[src/rtl/bfp_frame_scaler_if.sv]
// Streaming handshake bundle for bfp_frame_scaler: sample/index input side and
// normalized sample/exponent output side. master = environment, slave = scaler.
interface bfp_frame_scaler_if #(
  parameter int WIDTH     = 23,
  parameter int OUT_WIDTH = 16,
  parameter int IDX_W     = $clog2(WIDTH)
);
  logic [WIDTH-1:0]     in_data;
  logic [IDX_W-1:0]     in_index;
  logic                 in_valid;
  logic                 in_ready;
  logic [OUT_WIDTH-1:0] out_data;
  logic [IDX_W-1:0]     out_exp;
  logic                 out_last;
  logic                 out_valid;
  logic                 out_ready;

  modport master (
    output in_data, in_index, in_valid, out_ready,
    input  in_ready, out_data, out_exp, out_last, out_valid
  );

  modport slave (
    input  in_data, in_index, in_valid, out_ready,
    output in_ready, out_data, out_exp, out_last, out_valid
  );
endinterface

[src/rtl/bfp_frame_scaler.sv]
// Block-floating-point frame normalizer: buffers a frame, shifts it by one common
// exponent. Define BFP_ROUND_EN for round-half-up with positive saturation.
module bfp_frame_scaler #(
  parameter int WIDTH     = 23,
  parameter int OUT_WIDTH = 16,
  parameter int FRAME_LEN = 64,
  parameter int IDX_W     = $clog2(WIDTH)
) (
  input logic               clk,
  input logic               rst_n,
  bfp_frame_scaler_if.slave bus
);

  localparam int                CNT_W    = $clog2(FRAME_LEN);
  localparam logic [IDX_W-1:0]  TOP_IDX  = IDX_W'(WIDTH - 2);
  localparam logic [CNT_W-1:0]  LAST_CNT = CNT_W'(FRAME_LEN - 1);
  localparam int                DROP     = WIDTH - OUT_WIDTH;

  typedef enum logic [1:0] {FILL, CALC, DRAIN} state_t;

  state_t               r_state;
  state_t               w_next_state;
  logic [CNT_W-1:0]     r_wr_cnt;
  logic [CNT_W-1:0]     r_rd_cnt;
  logic [CNT_W-1:0]     w_rd_next;
  logic [IDX_W-1:0]     r_max_idx;
  logic [IDX_W-1:0]     r_exp;
  logic [IDX_W-1:0]     w_idx_clamped;
  logic [WIDTH-1:0]     r_buf [FRAME_LEN];
  logic [WIDTH-1:0]     r_rd_data;
  logic [WIDTH-1:0]     w_shifted;
  logic                 w_in_fire;
  logic                 w_out_fire;

  // Fire terms use the state directly so ready never feeds back into itself.
  assign w_in_fire     = bus.in_valid && (r_state == FILL);
  assign w_out_fire    = bus.out_ready && (r_state == DRAIN);
  assign w_rd_next     = r_rd_cnt + CNT_W'(1);
  assign w_idx_clamped = (bus.in_index > TOP_IDX) ? TOP_IDX : bus.in_index;

  always_ff @(posedge clk or negedge rst_n) begin
    if (!rst_n) r_state <= FILL;
    else        r_state <= w_next_state;
  end

  // NOTE: every output of this block gets a default first, otherwise a path that
  // skips an assignment would infer a latch.
  always_comb begin
    w_next_state  = r_state;
    bus.in_ready  = 1'b0;
    bus.out_valid = 1'b0;
    bus.out_last  = 1'b0;
    case (r_state)
      FILL: begin
        bus.in_ready = 1'b1;
        if (bus.in_valid && (r_wr_cnt == LAST_CNT)) w_next_state = CALC;
      end
      CALC: w_next_state = DRAIN;
      DRAIN: begin
        bus.out_valid = 1'b1;
        bus.out_last  = (r_rd_cnt == LAST_CNT);
        if (bus.out_ready && (r_rd_cnt == LAST_CNT)) w_next_state = FILL;
      end
      default: w_next_state = FILL;
    endcase
  end

  // NOTE: sample storage has no reset; only the control and output registers need
  // a known value, and leaving the array unreset lets it map onto block RAM.
  always_ff @(posedge clk) begin
    if (w_in_fire) r_buf[r_wr_cnt] <= bus.in_data;
  end

  // NOTE: all state updates are non-blocking so every register samples the
  // pre-edge values regardless of statement order.
  always_ff @(posedge clk or negedge rst_n) begin
    if (!rst_n) begin
      r_wr_cnt  <= '0;
      r_rd_cnt  <= '0;
      r_max_idx <= '0;
      r_exp     <= '0;
      r_rd_data <= '0;
    end else begin
      if (w_in_fire) begin
        r_wr_cnt <= r_wr_cnt + CNT_W'(1);
        if ((r_wr_cnt == '0) || (w_idx_clamped > r_max_idx)) r_max_idx <= w_idx_clamped;
      end
      if (r_state == CALC) begin
        r_exp     <= TOP_IDX - r_max_idx;
        r_rd_data <= r_buf[0];
        r_rd_cnt  <= '0;
      end
      // Prefetch the next sample on each output handshake to keep drain bubble-free.
      if (w_out_fire) begin
        r_rd_cnt  <= w_rd_next;
        r_rd_data <= r_buf[w_rd_next];
        if (r_rd_cnt == LAST_CNT) r_max_idx <= '0;
      end
    end
  end

  assign w_shifted = r_rd_data <<< r_exp;

`ifdef BFP_ROUND_EN
  localparam int               RND_POS = (DROP > 0) ? DROP - 1 : 0;
  localparam logic [WIDTH:0]   RND_ADD = (DROP > 0) ? ((WIDTH + 1)'(1) << RND_POS) : '0;
  localparam logic [OUT_WIDTH-1:0] POS_MAX = {1'b0, {(OUT_WIDTH - 1){1'b1}}};

  logic [WIDTH:0] w_sum;
  logic           w_sat;

  // Only a positive value can carry past the top; negatives move toward zero.
  assign w_sum        = {w_shifted[WIDTH-1], w_shifted} + RND_ADD;
  assign w_sat        = !w_sum[WIDTH] && w_sum[WIDTH-1];
  assign bus.out_data = w_sat ? POS_MAX : OUT_WIDTH'(w_sum >> DROP);
`else
  assign bus.out_data = OUT_WIDTH'(w_shifted >> DROP);
`endif

  assign bus.out_exp = r_exp;

endmodule

[src/flat_wrapper.sv]
// flat-port wrapper written by rule: the top's interface ports become plain ports
module bfp_frame_scaler_flat 
#(
  parameter int WIDTH     = 23,
  parameter int OUT_WIDTH = 16,
  parameter int FRAME_LEN = 64,
  parameter int IDX_W     = $clog2(WIDTH)
)
  (clk, rst_n, bus_in_data, bus_in_index, bus_in_valid, bus_out_ready, bus_in_ready, bus_out_data, bus_out_exp, bus_out_last, bus_out_valid);
  bfp_frame_scaler_if #(.WIDTH(WIDTH), .OUT_WIDTH(OUT_WIDTH), .IDX_W(IDX_W)) bus_i ();
  input logic clk;
  input logic rst_n;
  input wire logic [$bits(bus_i.in_data)-1:0] bus_in_data;
  input wire logic [$bits(bus_i.in_index)-1:0] bus_in_index;
  input wire logic [$bits(bus_i.in_valid)-1:0] bus_in_valid;
  input wire logic [$bits(bus_i.out_ready)-1:0] bus_out_ready;
  output wire logic [$bits(bus_i.in_ready)-1:0] bus_in_ready;
  output wire logic [$bits(bus_i.out_data)-1:0] bus_out_data;
  output wire logic [$bits(bus_i.out_exp)-1:0] bus_out_exp;
  output wire logic [$bits(bus_i.out_last)-1:0] bus_out_last;
  output wire logic [$bits(bus_i.out_valid)-1:0] bus_out_valid;
  assign bus_i.in_data = bus_in_data;
  assign bus_i.in_index = bus_in_index;
  assign bus_i.in_valid = bus_in_valid;
  assign bus_i.out_ready = bus_out_ready;
  assign bus_in_ready = bus_i.in_ready;
  assign bus_out_data = bus_i.out_data;
  assign bus_out_exp = bus_i.out_exp;
  assign bus_out_last = bus_i.out_last;
  assign bus_out_valid = bus_i.out_valid;
  bfp_frame_scaler #(.WIDTH(WIDTH), .OUT_WIDTH(OUT_WIDTH), .FRAME_LEN(FRAME_LEN), .IDX_W(IDX_W)) u_core (.clk(clk), .rst_n(rst_n), .bus(bus_i));
endmodule
[config.mk]
export PLATFORM = ihp-sg13g2
export DESIGN_NAME = bfp_frame_scaler_flat
export DESIGN_NICKNAME = d
export VERILOG_FILES = /design/src/rtl/bfp_frame_scaler_if.sv /design/src/rtl/bfp_frame_scaler.sv /design/src/flat_wrapper.sv
export SDC_FILE = /design/constraint.sdc
export NUM_CORES = 2
export LEC_CHECK = 0
export BUFFER_PORTS_ARGS = -buffer_cell sg13g2_buf_1
export CAP_MARGIN = 20
export CORE_MARGIN = 30
export CORE_UTILIZATION = 50
export CTS_CLUSTER_SIZE = 4
export DETAILED_ROUTE_END_ITERATION = 7
export PLACE_DENSITY_LB_ADDON = 0.25
export SLEW_MARGIN = 20
export SYNTH_ARGS = -nofsm -noshare
export SYNTH_HDL_FRONTEND = slang
export SYNTH_SLANG_ARGS = --single-unit
[constraint.sdc]
create_clock -name clk -period 1.8 [get_ports clk]
set_input_delay 0.09 -clock clk [delete_from_list [all_inputs] [get_ports clk]]
set_output_delay 0.09 -clock clk [all_outputs]
set_load 0.05 [all_outputs]
== Word-level counts from Yosys, hierarchy flattened ==
Memory sizes are Yosys's and may differ from the RTL's.
Cells that the tools add are included.

* Add/subtract/negate cells: 3
* Multipliers: 0
* Div/mod/pow operators: 0
* $lt $le $gt $ge: 2
* Equal/unequal tests: 6
* Shift-type cells: 1
* Muxes and demuxes: 17
* Bitwise logic cells: 0
* Reductions and logical operators: 9

{| class="wikitable"
|+ Operators by type and width
! kind !! count
|-
| 23-bit two-way mux || 2
|-
| 5-bit two-way mux || 5
|-
| 23-bit by 5-bit <<< shifter with 23-bit output || 1
|-
| 6-bit by 1-bit adder with 6-bit output, second input constant || 2
|-
| 6-bit equality test, second input constant || 2
|-
| 6-bit two-way mux || 2
|-
| 6-bit zero test || 1
|-
| 2-bit case mux with 3 select lines || 1
|-
| 5-bit greater-than comparator || 1
|-
| 5-bit greater-than comparator, second input constant || 1
|-
| 1-bit two-way mux || 5
|-
| 5-bit subtractor, first input constant || 1
|-
| 1-bit logical AND || 4
|-
| 2-bit two-way mux || 2
|-
| 2-bit inequality test, second input constant || 2
|-
| 2-bit by 1-bit equality test with 1-bit output, second input constant || 1
|-
| 2-bit equality test, second input constant || 1
|-
| 2-bit zero test || 1
|-
| 2-bit AND reduction || 1
|-
| 2-bit nonzero test || 1
|-
| 1-bit logical OR || 1
|}

* Register bits after elaboration: 47
* Bits in latches: 0
* Bits in writable memories: 1472
* ROM bits: 0
* Input bits: 32
* Output and inout port bits: 24
* Word-level logic and storage cells: 45
* Memories kept: 1

{| class="wikitable"
|+ Memories
! memory !! words !! width !! read ports !! clocked after Yosys merged registers in !! wr ports !! RTL line !! text
|-
| u_core.r_buf || 64 || 23 || 2 || 0 || 1 || bfp_frame_scaler.sv:29 || <nowiki>logic [WIDTH-1:0] r_buf [FRAME_LEN];</nowiki>
|}

== Logic depth before layout (Yosys ltp) ==
* Word-level depth: 8
* Depth in mapped cells: 11
* Depth with buffers taken out: 6

== Worst setup path after synthesis ==
OpenSTA, ideal clock, no wires.

* Path type: reg-to-output
* Start point: register u_core.r_exp[0] (netlist: u_core.bus.out_exp[0])
* End point: output bus_out_data[12]
* Data arrival time: 1.523 ns
* Data required time: 1.710 ns
* Path slack: 0.187 ns
* Stages on the path, launching flop included: 7
* Path buffers: 2
* Path through: dfrbpq_1 > buf_2 > buf_1 > mux4_1 > mux2_1 > o21ai_1 > o21ai_1

* Word-level cells in the longest chain between the ends: 1

{| class="wikitable"
|+ Ends and longest elaborated chain
! what !! RTL line !! text
|-
| start: declaration || bfp_frame_scaler.sv:27 || <nowiki>logic [IDX_W-1:0] r_exp;</nowiki>
|-
| start signal: assignment || bfp_frame_scaler.sv:89 || <nowiki>r_exp <= TOP_IDX - r_max_idx;</nowiki>
|-
| 23-bit by 5-bit <<< shifter with 23-bit output || bfp_frame_scaler.sv:102 || <nowiki>assign w_shifted = r_rd_data <<< r_exp;</nowiki>
|-
| end: declaration || flat_wrapper.sv:18 || <nowiki>output wire logic [$bits(bus_i.out_data)-1:0] bus_out_data;</nowiki>
|}

No other way between the ends.

== Worst setup path in the final report ==
* Start point: register u_core.r_rd_cnt[1]
* End point: register u_core.r_rd_data[12]

* Word-level cells in the longest chain between the ends: 3

{| class="wikitable"
|+ Ends and longest elaborated chain
! what !! RTL line !! text
|-
| start: declaration || bfp_frame_scaler.sv:24 || <nowiki>logic [CNT_W-1:0] r_rd_cnt;</nowiki>
|-
| start signal: assignment || bfp_frame_scaler.sv:95 || <nowiki>r_rd_cnt <= w_rd_next;</nowiki>
|-
| 6-bit by 1-bit adder with 6-bit output || bfp_frame_scaler.sv:38 || <nowiki>assign w_rd_next = r_rd_cnt + CNT_W'(1);</nowiki>
|-
| memory 64 x 23 bit || - ||
|-
| 23-bit two-way mux || bfp_frame_scaler.sv:94 || <nowiki>if (w_out_fire) begin</nowiki>
|-
| end signal: assignment || bfp_frame_scaler.sv:90 || <nowiki>r_rd_data <= r_buf[0];</nowiki>
|-
| end signal: assignment || bfp_frame_scaler.sv:96 || <nowiki>r_rd_data <= r_buf[w_rd_next];</nowiki>
|-
| end: declaration || bfp_frame_scaler.sv:30 || <nowiki>logic [WIDTH-1:0] r_rd_data;</nowiki>
|}

No other way between the ends.
A chain may end at the register's enable or synchronous reset.

==> summary.md <==
| Metric | Value |
|---|---|
| H-Tree Depth | `6` |
| DRT iter0 DRCs | `2515` |
| Failing checks | `max-fanout violations, negative setup slack` |
| Type of the worst min-delay path | `input pin to register` |
| Global route overflow | `0` |
| Fin crit period | `1.89 ns` |
| Tap cells | `0` |
| Dpl hpwl | `221000 um` |
| CTS sink cnt | `1519` |
| Combinational power share | `13.2%` |
| Most frequent cells after synthesis | `1582 x mux2_1, 1519 x dfrbpq_1, 428 x mux4_1` |
| Ys Warns | `1` |
| Top-count cell post-synth | `mux2_1` |
| DR vias | `44901` |
| Dominant cells by area after synthesis | `dfrbpq_1 57%, mux2_1 22%, mux4_1 12%` |
| DRC Markers | `0` |
| Area Overhead vs Synth | `30.2%` |
| Pins over their fanout limit | `2` |
| Post-DR wirelength/cell | `40.8 um` |
| Die height | `573 um` |
| Critical Path RT | `2.14 ns` |
| PortBufs | `55` |
| Final hold vios | `0` |
| Flop2flop setup slack | `-0.09 ns` |
| Worst r2r src | `u_core.r_rd_cnt[1]` |
| Initial Util | `50.3%` |
| Root Driver | `buf_16` |
| Initial antenna violation count | `7` |
| Die width | `573 um` |
| Yosys top cell area share | `56.6%` |
| GPL Wtd Cong | `0.531` |
| Die ar. | `328000 um^2` |
| Post-synthesis register bit count | `1519` |
| Post-DRT Antenna Nets | `0` |
| Final nets | `7240` |
| CORE AREA | `262000 um^2` |
| I/O pin total | `56` |
| FP Rows | `135` |
| Internal | `92.2 mW` |
| Post-Syn Instances | `4726` |
| Worst-path fanout max | `6` |
| Avg Vias per Cell | `6.22` |
| DR pass1 iterations | `5` |
| Clk buf depth | `4` |
| Setup WS post-layout | `-0.0916 ns` |
| Ratio of cells with drive above 1 in the final layout | `15.4%` |
| Worst-path clk slew | `0.02 ns` |
| Slew margin rel. | `77.9%` |
| Worst clock skew | `0.0128 ns` |
| Power Density | `655 nW/um^2` |
| Final Setup Violations | `23` |
| Dominant cell type by area after synthesis | `dfrbpq_1` |
| Crit path launch type | `register` |
| Min-delay src | `bus_in_data[15]` |
| Slew Viols, Final | `0` |
| Mapped Area | `132000 um^2` |
| Maximum clock rate | `0.529 GHz` |
| Top FF cell, synth | `dfrbpq_1` |
| CTS tree | `done` |
| Sequential area share after synthesis | `56.6%` |
| RSZ-0062 raised after global routing | `true` |
| Crit path DAT | `2.23 ns` |
| Num CTS Buffers | `461` |
| Clk network pwr share | `45.7%` |
| Avg Inst Size Synth | `27.8 um^2` |
| Number of global-route vias before repair | `48238` |
| Maximum number of pins on one net before global-route repair | `17` |
| CP endpoint kind | `register` |
| Global-route usage over all layers | `11.3%` |
| Fin Hold WS | `0.0982 ns` |
| Unique masters post-synth | `37` |
| Net Switching | `20.1 mW` |
| Setup crit start | `u_core.r_rd_cnt[1]` |
| Max-cap viol count | `0` |
| First-pass GRT wire length | `417000 um` |
| Worst Tran Pin Value | `0.555 ns` |
| Sequential share of power | `41.1%` |
| Tcrit/Tclk final | `105%` |
| Total design power | `112 mW` |
| Setup Crit Path Kind | `register to register` |
| Pleak | `7250 nW` |
| Routed wire length | `294000 um` |
| Max VDD drop | `8.34 mV` |
| Sw Share | `17.9%` |
| Status | `finished, violations left` |
| Clock Latency Late Sink | `0.45 ns` |
[power by group through the flow]
stage,Clock [mW],Sequential [mW],Combinational [mW]
after global routing,52.8,46.2,15.3
final,51.3,46.2,14.8
after global placement,0,46.5,13.5
after detailed placement,0,46.5,13.5
after floorplan,0,46.4,8.94
after CTS,51.3,46.2,13.9
[final timing paths]
check	endpoint	cells past startpoint
max	u_core.r_rd_data[12]	11
min	u_core.r_buf[50][15]	2
max reg2reg	u_core.r_rd_data[12]	11
min reg2reg	u_core.bus.out_exp[0]	1
max in group asynchronous	u_core.r_wr_cnt[5]	4
min in group asynchronous	u_core.r_rd_data[22]	2
[area by class of cell]
cell class | count | area, um^2
sequential | 1519 | 74400
fill | 10931 | 90300
tie | 1472 | 10700
clock inverter | 1 | 5.44
multi-input combinational | 2549 | 50100
clock buffer | 465 | 21100
antenna | 8 | 43.5
timing repair buffer | 1113 | 14500
inverter | 92 | 512
[layer usage]
layer	part of all wire (%)	routed length, um	track usage (%)	vias to the layer above
Metal5	0.13	396	0.0441	-
Metal4	2.8	8130	0.297	19
Metal3	45	132000	18.5	804
Metal2	52	154000	27.2	21560
Metal1	-	-	-	22518
[worst max-delay path, cell delays in order, from the launching register on]
cell and delay, ns:
dfrbpq_2 0.24, buf_1 0.10, nand3_1 0.15, xnor2_1 0.15
buf_4 0.15, buf_16 0.09, buf_16 0.08, mux2_2 0.21
a221oi_1 0.29, buf_4 0.19, o21ai_1 0.07, nand3_1 0.05
[timing repair]
action | 4_1_cts | 5_1_grt
hold buffers | 24 | 0
setup endpoints to repair | 37 | 239
setup buffers | 23 | 40
endpoints found under the hold margin | 73 | 0
gates resized for setup | 68 | 121
pin swaps | 16 | 48
[per-stage QoR]
stage / utilization [%] / instance area [um^2] / std cells / setup TNS [ns] / worst slack (ns)
after floorplan: - / 142000 / 6197 / 0 / 0.187
final: 65.5 / 171000 / 7219 / -1.01 / -0.0916
after global placement: 56.6 / 148000 / 6661 / -1.81 / -0.258
after detailed placement: 56.6 / 148000 / 6663 / -2.43 / -0.370
after global routing: 65.5 / 171000 / 7211 / -4.79 / -0.251
after CTS: 65.0 / 170000 / 7173 / -1.88 / -0.180
[cell families (layout without fill, tap and decap cells)]
logic type      Yosys count  in the layout  synth area share (%)
mux                    2010           2010                  34.2
simple gates            379            379                  2.42
compound gates          143            143                  1.15
flops                  1519           1519                  56.6
other cells               1           1480               0.00552
xor+xnor                 17             17                 0.188
buf+inv                 657           1671                  5.46
[flip-flops by register name (all words and copies together) (netlist names)]
name / cells
u_core.r_buf: 1472
u_core.r_rd_data: 23
u_core.r_max_idx: 5
u_core.bus.out_exp: 5
u_core.r_rd_cnt: 6
u_core.r_wr_cnt: 6
u_core.r_state: 2
[cells in the final DEF, fill, tap and decap left out, types with 28 or more instances in the layout]
master / count
mux2_1: 1575
dfrbpq_1: 1514
tiehi: 1472
buf_16: 504
buf_1: 500
mux4_1: 428
buf_2: 199
buf_8: 197
buf_4: 154
nand2_1: 113
inv_1: 87
nor2_1: 72
o21ai_1: 52
nand3_1: 51
a22oi_1: 28
Note: power is estimated with default switching activity, not from simulation.
